### src/rtl/mul_div_unit_pkg.sv
// Shared definitions for the iterative HI/LO multiply/divide unit:
// operation codes and controller state encodings.
package mul_div_unit_pkg;

  localparam logic [2:0] MD_MULT  = 3'd0;
  localparam logic [2:0] MD_MULTU = 3'd1;
  localparam logic [2:0] MD_DIV   = 3'd2;
  localparam logic [2:0] MD_DIVU  = 3'd3;
  localparam logic [2:0] MD_MTHI  = 3'd4;
  localparam logic [2:0] MD_MTLO  = 3'd5;

  typedef enum logic [1:0] {
    IDLE = 2'd0,
    CALC = 2'd1,
    FIX  = 2'd2
  } md_state_e;

endpackage

### src/rtl/mul_div_unit_step.sv
// One radix-2 iteration on magnitudes: shift-add multiply on {partial, multiplier},
// or restoring shift-subtract divide on {remainder, quotient}.
module md_step #(
  parameter int WIDTH = 32
) (
  input  logic               is_div,
  input  logic [2*WIDTH-1:0] acc,
  input  logic [WIDTH-1:0]   operand,
  output logic [2*WIDTH-1:0] acc_next
);

  logic [WIDTH:0] sum;
  logic [WIDTH:0] partial;
  logic [WIDTH:0] trial;

  // Compute both candidate updates and select by mode
  always_comb begin
    sum      = {1'b0, acc[2*WIDTH-1:WIDTH]} + {1'b0, operand};
    partial  = acc[2*WIDTH-1:WIDTH-1];
    trial    = partial - {1'b0, operand};
    acc_next = acc;
    if (is_div) begin
      // trial MSB set means the divisor did not fit: restore
      if (!trial[WIDTH]) begin
        acc_next = {trial[WIDTH-1:0], acc[WIDTH-2:0], 1'b1};
      end else begin
        acc_next = {partial[WIDTH-1:0], acc[WIDTH-2:0], 1'b0};
      end
    end else begin
      if (acc[0]) begin
        acc_next = {sum, acc[WIDTH-1:1]};
      end else begin
        acc_next = {1'b0, acc[2*WIDTH-1:1]};
      end
    end
  end

endmodule

### src/rtl/mul_div_unit.sv
// Iterative multiply/divide unit owning HI/LO. Operands are processed as
// magnitudes for WIDTH cycles, then sign-corrected and committed in FIX.
module mul_div_unit
  import mul_div_unit_pkg::*;
#(
  parameter int WIDTH = 32
) (
  input  logic             clk,
  input  logic             reset_n,
  input  logic             start,
  input  logic [2:0]       op,
  input  logic [WIDTH-1:0] a,
  input  logic [WIDTH-1:0] b,
  input  logic             flush,
  output logic             busy,
  output logic             done,
  output logic [WIDTH-1:0] hi,
  output logic [WIDTH-1:0] lo
);

  localparam int CNT_W = $clog2(WIDTH) + 1;
  localparam logic [CNT_W-1:0] LAST_STEP = CNT_W'(WIDTH - 1);
  localparam logic [CNT_W-1:0] CNT_ONE   = {{(CNT_W-1){1'b0}}, 1'b1};

  md_state_e          state, state_next;
  logic [CNT_W-1:0]   counter, counter_next;
  logic [2*WIDTH-1:0] acc, acc_next, step_acc;
  logic [WIDTH-1:0]   operand, operand_next;
  logic               is_div, is_div_next;
  logic               neg_res, neg_res_next;
  logic               neg_rem, neg_rem_next;
  logic               div_zero, div_zero_next;
  logic               busy_next, done_next;
  logic [WIDTH-1:0]   hi_next, lo_next;
  logic               is_arith, is_signed, sign_a, sign_b;
  logic [WIDTH-1:0]   mag_a, mag_b, quo, rem;
  logic [2*WIDTH-1:0] product;

  md_step #(.WIDTH(WIDTH)) u_step (
    .is_div   (is_div),
    .acc      (acc),
    .operand  (operand),
    .acc_next (step_acc)
  );

  // Operand decode and sign-corrected views of the accumulator
  always_comb begin
    is_arith  = (op == MD_MULT) || (op == MD_MULTU) || (op == MD_DIV) || (op == MD_DIVU);
    is_signed = (op == MD_MULT) || (op == MD_DIV);
    sign_a    = is_signed & a[WIDTH-1];
    sign_b    = is_signed & b[WIDTH-1];
    mag_a     = sign_a ? -a : a;
    mag_b     = sign_b ? -b : b;
    product   = neg_res ? -acc : acc;
    quo       = acc[WIDTH-1:0];
    rem       = acc[2*WIDTH-1:WIDTH];
  end

  // State register
  always_ff @(posedge clk or negedge reset_n) begin
    if (!reset_n) begin
      state <= IDLE;
    end else begin
      state <= state_next;
    end
  end

  // Next-state logic; flush overrides everything but reset
  always_comb begin
    state_next = state;
    if (flush) begin
      state_next = IDLE;
    end else begin
      case (state)
        IDLE: begin
          if (start && is_arith) begin
            state_next = CALC;
          end else begin
            state_next = IDLE;
          end
        end
        CALC: begin
          if (counter == LAST_STEP) begin
            state_next = FIX;
          end else begin
            state_next = CALC;
          end
        end
        FIX:     state_next = IDLE;
        default: state_next = IDLE;
      endcase
    end
  end

  // Output and datapath next values
  always_comb begin
    counter_next  = counter;
    acc_next      = acc;
    operand_next  = operand;
    is_div_next   = is_div;
    neg_res_next  = neg_res;
    neg_rem_next  = neg_rem;
    div_zero_next = div_zero;
    hi_next       = hi;
    lo_next       = lo;
    done_next     = 1'b0;
    busy_next     = (state_next != IDLE);
    case (state)
      IDLE: begin
        if (start && !flush) begin
          if (op == MD_MTHI) begin
            hi_next = a;
          end else if (op == MD_MTLO) begin
            lo_next = a;
          end else if (is_arith) begin
            is_div_next   = (op == MD_DIV) || (op == MD_DIVU);
            neg_res_next  = sign_a ^ sign_b;
            neg_rem_next  = sign_a;
            div_zero_next = (b == {WIDTH{1'b0}});
            counter_next  = {CNT_W{1'b0}};
            // Multiply shifts the multiplier out of the low half; divide shifts the dividend
            if ((op == MD_DIV) || (op == MD_DIVU)) begin
              acc_next     = {{WIDTH{1'b0}}, mag_a};
              operand_next = mag_b;
            end else begin
              acc_next     = {{WIDTH{1'b0}}, mag_b};
              operand_next = mag_a;
            end
          end else begin
            counter_next = counter;
          end
        end else begin
          counter_next = counter;
        end
      end
      CALC: begin
        acc_next     = step_acc;
        counter_next = counter + CNT_ONE;
      end
      FIX: begin
        if (!flush) begin
          done_next = 1'b1;
          if (is_div) begin
            lo_next = div_zero ? {WIDTH{1'b1}} : (neg_res ? -quo : quo);
            hi_next = neg_rem ? -rem : rem;
          end else begin
            {hi_next, lo_next} = product;
          end
        end else begin
          done_next = 1'b0;
        end
      end
      default: begin
        done_next = 1'b0;
      end
    endcase
  end

  // Registered outputs and datapath state
  always_ff @(posedge clk or negedge reset_n) begin
    if (!reset_n) begin
      counter  <= {CNT_W{1'b0}};
      acc      <= {(2*WIDTH){1'b0}};
      operand  <= {WIDTH{1'b0}};
      is_div   <= 1'b0;
      neg_res  <= 1'b0;
      neg_rem  <= 1'b0;
      div_zero <= 1'b0;
      busy     <= 1'b0;
      done     <= 1'b0;
      hi       <= {WIDTH{1'b0}};
      lo       <= {WIDTH{1'b0}};
    end else begin
      counter  <= counter_next;
      acc      <= acc_next;
      operand  <= operand_next;
      is_div   <= is_div_next;
      neg_res  <= neg_res_next;
      neg_rem  <= neg_rem_next;
      div_zero <= div_zero_next;
      busy     <= busy_next;
      done     <= done_next;
      hi       <= hi_next;
      lo       <= lo_next;
    end
  end

endmodule

### config.mk
export PLATFORM = asap7
export DESIGN_NAME = mul_div_unit
export DESIGN_NICKNAME = d
export VERILOG_FILES = /design/src/rtl/mul_div_unit_pkg.sv /design/src/rtl/mul_div_unit_step.sv /design/src/rtl/mul_div_unit.sv
export SDC_FILE = /design/constraint.sdc
export NUM_CORES = 1
export LEC_CHECK = 0
export ABC_CLOCK_PERIOD_IN_PS = 570
export BUFFER_PORTS_ARGS = -buffer_cell BUFx2_ASAP7_75t_R
export CAP_MARGIN = 20
export CORE_ASPECT_RATIO = 0.75
export CORE_MARGIN = 1
export CORE_UTILIZATION = 60
export CORNER = BC
export CTS_BUF_LIST = BUFx16f_ASAP7_75t_R
export DETAILED_ROUTE_END_ITERATION = 8
export MAX_ROUTING_LAYER = M5
export PLACE_DENSITY = 0.85
export SKIP_LAST_GASP = 1
export SYNTH_ARGS = -nofsm -noshare
export SYNTH_HDL_FRONTEND = slang
export SYNTH_SLANG_ARGS = --single-unit
### constraint.sdc
# times in ps, capacitances in fF
create_clock -name clk -period 570 [get_ports clk]
set_input_delay 114 -clock clk [delete_from_list [all_inputs] [get_ports clk]]
set_output_delay 114 -clock clk [all_outputs]
set_load 10 [all_outputs]
==> flow_metrics.py, run 1 <==
metrics = {
    "final_layout": {
        "layout_common_cells": "250 x AO21x1, 200 x XNOR2x2, 174 x DFFASRHQNx1, 174 x TIEHIx1, 169 x INVx1",
        "mostFrequentLayoutCell": "AO21x1",
        "fin_util": 0.649,
        "finalNetCount": 2436,
        "area_delta_synth_final_pct": 6.83,
        "final_layout_size_suffix_gt1_frac": 0.407,
        "insertedDiodeCount": 0,
    },
    "logic_synthesis": {
        "syn_area_um2": 275,
        "synth_warnings": 1,
        "ys_seq_area_frac": 0.239,
        "ys_ff_latch": 174,
        "synth_async_sr_flop_share": 1.00,
        "syn_avg_cell_area_um2": 0.126,
        "synth.distinct_cells": 45,
        "synth_flop_cell": "DFFASRHQNx1",
        "synthCells": 2194,
    },
    "placement": {
        "gp_congestion": 0.766,
        "dp_slack_ps": 108,
        "io_buffers": 136,
        "hpwl_um": 6010,
    },
    "detailed_routing": {
        "drt-wirelength-per-cell_um": 3.21,
        "ant_nets": 0,
        "wl_m4_um": 1910,
        "first_pass_iters": 4,
        "dr_total_vias": 23417,
        "drt_iter0_markers": 887,
        "m2Wirelength_um": 2370,
        "drc": 0,
        "viasPerCell": 9.32,
        "drt_wl_total_um": 8070,
        "routed-wl-m3_um": 3550,
    },
    "timing": {
        "hold-worst-slack_ps": 39.7,
        "clock_skew_ps": 6.90,
        "setup_viol_count_final": 0,
        "slew_headroom": 0.224,
        "setup_ws_ps": 110,
        "tightest_slew_ps": 248,
        "clock.fmax_mhz": 2170,
        "rsz0062_at_grt": "no",
        "slew_viol_final": 0,
        "tns_ps": 0,
        "fin_crit_ps": 460,
        "timing.final.crit_share": 0.808,
        "hold_viol": 0,
    },
    "die": {
        "die_h_um": 20.6,
        "rows": 68,
        "io_pins": 137,
        "fp.dieW_um": 26.7,
        "start_util": 0.608,
        "die_area_um2": 550,
        "core-area_um2": 453,
    },
    "clock_tree": {
        "cts_buffer_depth": 2,
        "cts.sinks": 174,
        "cts_resized": 0,
        "cts_tree": "built",
        "clk_latency_ps": 53,
        "cts.clk_slew.worst_paths_ps": 13,
        "cts_setup_buffers": 0,
        "cts_buffers": 17,
        "cts_hold_buf": 0,
        "htreeDepth": 4,
        "cts_root_buf": "BUFx16f",
    },
    "grt": {
        "grt.total_usage": 0.223,
        "grt_max_degree": 92,
        "grt_overflow": 0,
        "grt_pass1_vias": 19849,
        "grt_pass1_wl_um": 11700,
    },
    "critical_path": {
        "crit_fanout": 19,
        "critical_path.startpoint_type": "register",
        "critical_path_class": "register to register",
        "critPathCaptureType": "register",
        "arrival_ps": 498,
        "required_ps": 607,
    },
    "power_and_ir_drop": {
        "p_sw_w": 0.00196,
        "power_density_nw_per_um2": 15000,
        "ir_drop_v": 0.00519,
        "intPower_w": 0.00245,
        "clkPwrFrac": 0.119,
        "switching_share": 0.444,
        "pwr-share-seq": 0.213,
        "power_frac_comb": 0.668,
        "p_leak_nw": 180,
    },
    "outcome": {
        "status": "finished, final reports clean",
    },
    "run": {
        "maxCapViolCount": 0,
    },
    "min_path": {
        "hold_path.class": "register to register",
    },
}
-- cell type report --
type                       count  area, µm²
tap                          136       3.97
sequential                   174       66.0
inverter                     170       7.46
tie                          174       7.61
clock inverter                15       3.12
timing repair buffer         154       11.7
multi-input combinational   1672        189
fill                        2195        159
clock buffer                  17       5.45
-- logic make-up (layout without fill, tap and decap cells) --
group | Yosys count | in the layout | synth area share
xor+xnor | 270 | 270 | 0.157
compound gates | 692 | 692 | 0.285
flops | 174 | 174 | 0.239
buf+inv | 347 | 356 | 0.0744
simple gates | 657 | 657 | 0.218
other cells | 1 | 174 | 0.000159
fa+ha+maj | 53 | 53 | 0.0258
-- stage by stage --
step | std cells | total power [W] | cell area, µm²
after floorplan | 2367 | 0.00350 | 283
after global placement | 2479 | 0.00379 | 285
after detailed placement | 2480 | 0.00382 | 286
after CTS | 2512 | 0.00435 | 294
after global routing | 2512 | 0.00449 | 294
final | 2512 | 0.00441 | 294
-- flip-flops by register name, indices dropped and copies added, names as in the netlist --
name,count
lo,32
is_div,1
acc,64
div_zero,1
done,1
operand,32
neg_res,1
busy,1
counter,6
state,2
neg_rem,1
hi,32
-- power by group through the flow --
stage | registers, W | logic (W) | clock network, W
2_1_floorplan | 0.000706 | 0.00279 | 0
3_3_place_gp | 0.000929 | 0.00286 | 0
3_5_place_dp | 0.000935 | 0.00289 | 0
4_1_cts | 0.000927 | 0.00290 | 0.000524
5_1_grt | 0.000946 | 0.00301 | 0.000538
6_report | 0.000938 | 0.00295 | 0.000527
-- routing by layer --
layer,vias to the layer above,GRT usage,part of all wire
M7,-,-,0
M2,12280,0.416,0.29
M1,7875,-,-
M3,2919,0.309,0.44
M5,0,0.0299,0.029
M6,0,-,0
M4,343,0.0918,0.24
-- path summary, 6_finish.rpt --
check	from	to	slack, ps	depth (start not counted)
setup / recovery	operand[0]$_DFFE_PN0P_	acc[0]$_DFFE_PN0P_	110	13
hold / removal	hi[2]$_DFFE_PN0P_	hi[2]$_DFFE_PN0P_	40	1
setup reg to reg	operand[0]$_DFFE_PN0P_	acc[0]$_DFFE_PN0P_	110	13
hold reg to reg	hi[2]$_DFFE_PN0P_	hi[2]$_DFFE_PN0P_	40	1
max in group asynchronous	reset_n	hi[27]$_DFFE_PN0P_	379	2
min in group asynchronous	reset_n	counter[2]$_DFFE_PN0P_	72	1
-- worst max-delay path: stages (launching register included) --
cell         delay [ps]
DFFASRHQNx1          61
INVx1                16
AND2x2               19
FAx1                 18
INVx1                14
MAJx2                19
MAJx2                20
OAI21x1              15
AO221x1              35
AO22x1               39
OR3x1                70
NAND2x1              62
OA21x2               27
OA222x2              25
-- synthesized netlist by cell type, types with 2 or more instances --
library cell  number  share of area
AO21x1           250          0.079
AO31x2             8         0.0068
NAND2x1          103          0.033
OA222x2            4         0.0025
BUFx2            171          0.045
OA22x2            29          0.015
AOI221x1           2         0.0015
OR5x1              8         0.0034
AOI22x1            3         0.0016
AO221x1           32          0.017
AND4x1            50          0.019
OAI21x1           36          0.015
AO32x1            24          0.010
OA21x2           135          0.050
XOR2x2            69          0.040
OA31x2             4         0.0032
MAJx2             51          0.024
OAI22x1           21          0.011
NOR2x1            92          0.029
OR2x2             46          0.015
AOI21x1           40          0.017
DFFASRHQNx1      174           0.24
INVx2              2        0.00042
AND3x1            79          0.025
OR3x1             88          0.028
AO22x1            11         0.0052
BUFx3              5         0.0016
NAND3x1           10         0.0058
OA211x2           56          0.024
AND2x2           146          0.046
AO222x2           21          0.013
FAx1               2         0.0015
AO211x2            6         0.0051
OR4x1             18         0.0067
INVx1            168          0.027
XNOR2x2          200           0.12
AND5x1            14         0.0059
OA221x2            3         0.0025
AOI211x1           7         0.0044
Note: power is estimated with default switching activity, not from simulation.
==> run 2, diff against run 1 <==
--- a/config.mk
+++ b/config.mk
@@ -5,17 +5,18 @@
 export SDC_FILE = /design/constraint.sdc
 export NUM_CORES = 1
 export LEC_CHECK = 0
-export ABC_CLOCK_PERIOD_IN_PS = 570
+export ABC_AREA = 1
+export ABC_CLOCK_PERIOD_IN_PS = 400
 export BUFFER_PORTS_ARGS = -buffer_cell BUFx2_ASAP7_75t_R
 export CAP_MARGIN = 20
 export CORE_ASPECT_RATIO = 0.75
 export CORE_MARGIN = 1
-export CORE_UTILIZATION = 60
+export CORE_UTILIZATION = 57
 export CORNER = BC
 export CTS_BUF_LIST = BUFx16f_ASAP7_75t_R
 export DETAILED_ROUTE_END_ITERATION = 8
 export MAX_ROUTING_LAYER = M5
-export PLACE_DENSITY = 0.85
+export PLACE_DENSITY = 0.84
 export SKIP_LAST_GASP = 1
 export SYNTH_ARGS = -nofsm -noshare
 export SYNTH_HDL_FRONTEND = slang
==> constraint.sdc (replaced) <==
# times in ps, capacitances in fF
create_clock -name clk -period 400 [get_ports clk]
set_input_delay 80 -clock clk [delete_from_list [all_inputs] [get_ports clk]]
set_output_delay 80 -clock clk [all_outputs]
set_load 10 [all_outputs]
==> run 2 against run 1 <==
The flow now finishes with violations (max-slew violations). First-iteration DRC count shrank 22%. Clock power grew 44%. Clock-buffer cell count is the same. Flip-flop and latch count is the same. Sequential share of layout area shrank 2.7 points. Maximum frequency grew 31%. Power grew 61%. Synthesized cell count grew 25%. Critical path depth grew 2. Cell count grew 26%. Via count grew 13%. Wire length grew 15%.
==> flow_metrics.py, run 2 <==
metrics = {
    "final_layout": {
        "mostFrequentLayoutCell": "INVx1",
        "multi_input_area_um2": 214,
        "final_layout_size_suffix_gt1_frac": 0.261,
        "top_register": "acc",
        "regArea_um2": 66.0,
        "layout_common_cells": "395 x INVx1, 288 x AOI21x1, 273 x NAND2x1, 240 x NOR2x1, 234 x AO21x1",
        "largest_reg_flops": 64,
        "fillers": 2661,
        "insertedDiodeCount": 0,
        "area_delta_synth_final_pct": 7.46,
        "fin_area_um2": 334,
        "finalNetCount": 3034,
        "fin_cells": 3160,
    },
    "critical_path": {
        "arrival_ps": 386,
        "regToRegStartpoint": "operand[0]$_DFFE_PN0P_",
        "cp.depth": 15,
        "critPathCaptureType": "register",
        "required_ps": 434,
        "crit_fanout": 16,
        "r2r-end": "acc[54]$_DFFE_PN0P_",
        "critical_path.startpoint_type": "register",
        "ff2ff_setup_slack_ps": 48,
        "slowest_stage": "DFFASRHQNx1",
        "cp_num_buf_inv": 3,
        "reg2reg_depth": 15,
        "path_cells": "INVx1 -> NAND2x1 -> INVx1 -> FAx1 -> NAND3x1 -> AOI21x1 -> NAND2x1 -> AOI21x1 -> OAI21x1 -> NAND2x2 -> XOR2x2 -> BUFx6f -> AOI21x1 -> AOI21x1 -> OAI21x1",
        "slowest_delay_ps": 58,
        "crit_top_cell": "AOI21x1",
        "path_delay_family": "compound AO/OA/AOI/OAI gates",
        "critical_path.startpoint": "operand[0]$_DFFE_PN0P_",
        "critical_path_class": "register to register",
        "cp-endpoint": "acc[54]$_DFFE_PN0P_",
    },
    "run": {
        "maxCapViolCount": 0,
    },
    "timing": {
        "hold-worst-slack_ps": 34.9,
        "fin_crit_ps": 352,
        "tns_ps": 0,
        "tightest_slew_ps": 332,
        "rsz0062_at_grt": "no",
        "setup_ws_ps": 48.2,
        "slew_headroom": -0.0370,
        "setup_viol_count_final": 0,
        "hold_viol": 0,
        "timing.final.crit_share": 0.880,
        "clock.fmax_mhz": 2840,
        "clock_skew_ps": 7.71,
        "slew_viol_final": 11,
    },
    "logic_synthesis": {
        "synth_area_leaders": "DFFASRHQNx1 21%, AOI21x1 11%, NAND2x1 7.7%, OAI21x1 6.9%, NOR2x1 6.8%",
        "syn_area_um2": 311,
        "yosysMostFrequentCell": "INVx1",
        "synth_top_area_frac": 0.212,
        "yosys.area.top_type": "DFFASRHQNx1",
        "synth_async_sr_flop_share": 1.00,
        "synth_flop_cell": "DFFASRHQNx1",
        "synth.distinct_cells": 45,
        "synthTopCellsByCount": "396 x INVx1, 288 x AOI21x1, 273 x NAND2x1, 241 x NOR2x1, 234 x AO21x1",
        "synth_warnings": 1,
        "ys_ff_latch": 174,
        "syn_avg_cell_area_um2": 0.114,
        "ys_seq_area_frac": 0.212,
        "synthCells": 2732,
    },
    "power_and_ir_drop": {
        "clkPwrFrac": 0.107,
        "power_frac_comb": 0.724,
        "power_density_nw_per_um2": 21200,
        "p_leak_nw": 198,
        "intPower_w": 0.00329,
        "switching_share": 0.537,
        "ir_drop_v": 0.00900,
        "p_sw_w": 0.00381,
        "pwr-share-seq": 0.169,
    },
    "die": {
        "die_h_um": 22.2,
        "fp.dieW_um": 29.0,
        "rows": 74,
        "start_util": 0.578,
        "core-area_um2": 538,
        "die_area_um2": 644,
        "io_pins": 137,
    },
    "grt": {
        "grt_pass1_vias": 22535,
        "grt_util_m3": 0.312,
        "globalRoutem4Util": 0.0963,
        "busiest_layer": "M2",
        "grt_max_degree": 101,
        "grt_overflow": 0,
        "grt_pass1_wl_um": 13600,
        "grt.total_usage": 0.220,
        "grt_use_m2": 0.410,
    },
    "detailed_routing": {
        "drt-wirelength-per-cell_um": 2.94,
        "drc": 0,
        "ant_nets": 0,
        "drt_iter0_markers": 691,
        "drt_wl_total_um": 9290,
        "first_pass_iters": 6,
        "dr_total_vias": 26369,
        "viasPerCell": 8.34,
    },
    "clock_tree": {
        "clk_latency_ps": 54,
        "cts_root_buf": "BUFx16f",
        "cts_tree": "built",
        "cts_buffer_depth": 2,
        "htreeDepth": 4,
        "cts_hold_buf": 0,
        "cts.sinks": 174,
        "cts_buffers": 17,
        "cts_setup_buffers": 0,
        "cts_resized": 0,
        "cts.clk_slew.worst_paths_ps": 13,
    },
    "placement": {
        "placedCellCount": 3128,
        "gp_congestion": 0.793,
        "dpl_cell_area_um2": 326,
        "dp_slack_ps": 43.9,
        "io_buffers": 136,
        "hpwl_um": 7550,
    },
    "outcome": {
        "violations": "max-slew violations",
        "status": "complete, but fails checks",
    },
    "min_path": {
        "hold_path.class": "primary input to async pin",
    },
}
[run 2: cell count changes in the layout (fill, tap and decap cells not counted), sizes merged, moves of 84 or more]
| cell | previous run | this run |
|---|---|---|
| XNOR2 | 201 | 42 |
| NOR2 | 92 | 246 |
| INV | 177 | 412 |
| AOI21 | 40 | 288 |
| OR3 | 88 | 4 |
| NAND2 | 103 | 301 |
| OAI21 | 36 | 185 |
[run 2: cells by family (layout without fill, tap and decap cells)]
family	after synthesis	in the layout	share of synthesized area
AO/OA/AOI/OAI	947	947	0.333
AND/OR/NAND/NOR	861	861	0.258
buffers and inverters	556	625	0.0989
flip-flops	174	174	0.212
XOR/XNOR	169	169	0.0874
adder cells (fa/ha/maj)	24	24	0.0106
other	1	174	0.000141
[run 2: power by group through the flow]
stage / Clock [W] / Combinational (W) / Sequential [W]
after floorplan: 0 / 0.00465 / 0.00103
after global placement: 0 / 0.00499 / 0.00119
after detailed placement: 0 / 0.00505 / 0.00119
after CTS: 0.000750 / 0.00507 / 0.00118
after global routing: 0.000770 / 0.00527 / 0.00120
final: 0.000758 / 0.00514 / 0.00120
[run 2: cell type report]
class                           instances  area share
Multi-Input combinational cell       2001       0.641
Sequential cell                       174       0.197
Inverter                              401      0.0529
Timing Repair Buffer                  192      0.0461
Tie cell                              174      0.0228
Clock buffer                           17      0.0163
Tap cell                              186      0.0162
Clock inverter                         15     0.00711
[run 2: how the worst min path moves through the flow]
stage,startpoint,endpoint,cells after the start
final,reset_n,hi[25]$_DFFE_PN0P_,1
after detailed placement,counter[5]$_DFFE_PN0P_,counter[5]$_DFFE_PN0P_,1
after CTS,counter[5]$_DFFE_PN0P_,counter[5]$_DFFE_PN0P_,1
after global placement,counter[5]$_DFFE_PN0P_,counter[5]$_DFFE_PN0P_,1
after floorplan,counter[5]$_DFFE_PN0P_,counter[5]$_DFFE_PN0P_,1
after global routing,reset_n,hi[25]$_DFFE_PN0P_,1
[run 2: routing by layer]
metal  share of wire  wire [µm]
M2              0.30       2830
M3              0.45       4150
M4              0.23       2170
M5             0.015        139
M6                 0          0
M7                 0          0
[run 2: through the flow]
| stage | util | total power [W] |
|---|---|---|
| after detailed placement | 0.606 | 0.00624 |
| after floorplan | - | 0.00567 |
| after global placement | 0.606 | 0.00618 |
| after CTS | 0.621 | 0.00700 |
| after global routing | 0.621 | 0.00724 |
| final | 0.621 | 0.00710 |
==> run 3, diff against run 2 <==
--- a/config.mk
+++ b/config.mk
@@ -6,17 +6,19 @@
 export NUM_CORES = 1
 export LEC_CHECK = 0
 export ABC_AREA = 1
-export ABC_CLOCK_PERIOD_IN_PS = 400
+export ABC_CLOCK_PERIOD_IN_PS = 317
 export BUFFER_PORTS_ARGS = -buffer_cell BUFx2_ASAP7_75t_R
 export CAP_MARGIN = 20
+export CELL_PAD_IN_SITES_DETAIL_PLACEMENT = 1
+export CELL_PAD_IN_SITES_GLOBAL_PLACEMENT = 1
 export CORE_ASPECT_RATIO = 0.75
 export CORE_MARGIN = 1
-export CORE_UTILIZATION = 57
+export CORE_UTILIZATION = 44
 export CORNER = BC
 export CTS_BUF_LIST = BUFx16f_ASAP7_75t_R
 export DETAILED_ROUTE_END_ITERATION = 8
 export MAX_ROUTING_LAYER = M5
-export PLACE_DENSITY = 0.84
+export PLACE_DENSITY = 0.83
 export SKIP_LAST_GASP = 1
 export SYNTH_ARGS = -nofsm -noshare
 export SYNTH_HDL_FRONTEND = slang
==> constraint.sdc (replaced) <==
# times in ps, capacitances in fF
create_clock -name clk -period 317 [get_ports clk]
set_input_delay 63.4 -clock clk [delete_from_list [all_inputs] [get_ports clk]]
set_output_delay 63.4 -clock clk [all_outputs]
set_load 10 [all_outputs]
==> run 3 against run 2 <==
The run now ends clean. Setup slack got worse by 44 ps. Critical path depth is 2 lower. Clock skew fell by 0.70 ps. Power is 30% higher. Flip-flop and latch count unchanged. Hold slack worse by 4.5 ps. Core utilization shrank 13 points. Combinational power up 35%. Critical path type unchanged. Largest cell class unchanged.
==> flow_metrics.py, run 3 (synthesis gave the netlist of run 2 again) <==
metrics = {
    "outcome": {
        "status": "finished, final reports clean",
    },
    "run": {
        "maxCapViolCount": 0,
    },
    "clock_tree": {
        "cts.sinks": 174,
        "cts_tree": "built",
        "cts.clk_slew.worst_paths_ps": 10,
        "cts_hold_buf": 0,
        "cts_root_buf": "BUFx16f",
        "cts_buffers": 17,
        "clk_latency_ps": 55,
        "cts_buffer_depth": 2,
        "htreeDepth": 4,
    },
    "critical_path": {
        "arrival_ps": 348,
        "critical_path.startpoint": "acc[39]$_DFFE_PN0P_",
        "critPathCaptureType": "register",
        "critical_path_class": "register to register",
        "r2r-end": "acc[55]$_DFFE_PN0P_",
        "regToRegStartpoint": "acc[39]$_DFFE_PN0P_",
        "reg2reg_depth": 13,
        "ff2ff_setup_slack_ps": 4,
        "crit_fanout": 21,
        "cp-endpoint": "acc[55]$_DFFE_PN0P_",
        "critical_path.startpoint_type": "register",
        "required_ps": 351,
    },
    "power_and_ir_drop": {
        "total_power_w": 0.00925,
        "power_density_nw_per_um2": 27000,
        "p_leak_nw": 206,
        "ir_drop_v": 0.00999,
    },
    "detailed_routing": {
        "viasPerCell": 8.17,
        "first_pass_iters": 4,
        "routed-wl-m3_um": 4740,
        "ant_nets": 0,
        "dr_total_vias": 26765,
        "m2Wirelength_um": 3700,
        "wl_m4_um": 2190,
        "drt_wl_total_um": 10800,
        "drc": 0,
        "drt_iter0_markers": 448,
        "drt-wirelength-per-cell_um": 3.30,
        "top_layer_used": "M5",
    },
    "final_layout": {
        "final_layout_size_suffix_gt1_frac": 0.282,
        "largest_reg_flops": 64,
        "area_delta_synth_final_pct": 10.1,
        "mostFrequentLayoutCell": "INVx1",
        "fillers": 5002,
        "multi_input_area_um2": 214,
        "top_register": "acc",
        "insertedDiodeCount": 0,
        "finalNetCount": 3126,
        "regArea_um2": 66.0,
        "layout_common_cells": "397 x INVx1, 288 x AOI21x1, 272 x NAND2x1, 240 x NOR2x1, 234 x AO21x1",
    },
    "placement": {
        "io_buffers": 136,
        "dp_slack_ps": 8.21,
        "hpwl_um": 8950,
        "gp_congestion": 0.806,
    },
    "grt": {
        "grt_overflow": 0,
        "grt_pass1_wl_um": 15300,
        "grt_max_degree": 82,
        "grt.total_usage": 0.204,
        "grt_pass1_vias": 23933,
    },
    "die": {
        "start_util": 0.447,
        "die_area_um2": 819,
        "rows": 84,
        "fp.dieW_um": 32.7,
        "io_pins": 137,
        "die_h_um": 25.0,
        "core-area_um2": 696,
    },
    "timing": {
        "setup_ws_ps": 3.82,
        "slew_viol_final": 0,
        "hold_viol": 0,
        "clock_skew_ps": 7.01,
        "tightest_slew_ps": 216,
        "clock.fmax_mhz": 3190,
        "setup_viol_count_final": 0,
        "rsz0062_at_grt": "yes",
        "fin_crit_ps": 313,
        "slew_headroom": 0.324,
        "timing.final.crit_share": 0.988,
    },
    "min_path": {
        "hold_path.class": "primary input to async pin",
    },
}
[run 3: cell count changes in the layout (fill, tap and decap cells not counted), sizes merged]
cell	previous run	this run
BUF	209	301
INV	412	414
CKINVDC	4	2
[run 3: repair_timing]
action | CTS | global route
resized for setup | 0 | 1
setup buffers | 0 | 13
setup endpoints to repair | 0 | 13
endpoints found under the hold margin | 0 | 0
[run 3: stage by stage]
step           area (µm²)  utilization  instances  hold slack (ps)  TNS (ps)
6_report              343        0.493       3277             30.4         0
5_1_grt               343        0.493       3277             28.7     -8.83
4_1_cts               341        0.491       3264             26.7         0
3_5_place_dp          334        0.481       3232             39.1         0
3_3_place_gp          334        0.481       3232             36.9         0
2_1_floorplan         319            -       2905             35.9         0
[run 3: how the worst min path moves through the flow]
stage	to	slack, ps
6_report	hi[7]$_DFFE_PN0P_	30
2_1_floorplan	counter[5]$_DFFE_PN0P_	36
4_1_cts	done$_DFF_PN0_	27
3_5_place_dp	counter[5]$_DFFE_PN0P_	39
3_3_place_gp	counter[5]$_DFFE_PN0P_	37
5_1_grt	hi[7]$_DFFE_PN0P_	29
[run 3: final cells by class]
class / instances / share of cell area
sequential: 174 / 0.192
tap: 211 / 0.0180
clock inverter: 15 / 0.00468
tie: 174 / 0.0222
multi-input combinational: 2001 / 0.626
clock buffer: 17 / 0.0159
inverter: 401 / 0.0516
timing repair buffer: 284 / 0.0693
[run 3: worst max-delay path: stages (launching register included)]
cell and delay (ps):
DFFASRHQNx1 59, XOR2x2 38, NOR2x1 15, AND2x2 20, NAND2x1 15, AOI21x1 10, OAI21x1 19, NAND2x2 10
NAND2x1 13, NAND2x1 15, BUFx6f 24, NAND2x1 21, AOI21x1 12, OAI21x1 10
[run 3: report_power, final]
group	switching, W	internal (W)	total, W
sequential	0.000301	0.00109	0.00139
clock	0.000406	0.000516	0.000922
combinational	0.00426	0.00268	0.00694
[run 3: layer usage]
layer	vias up	GRT usage
M1	9379	-
M2	14873	0.362
M3	2339	0.289
M4	174	0.0960
M5	0	0.0218
M6	0	-
M7	-	-
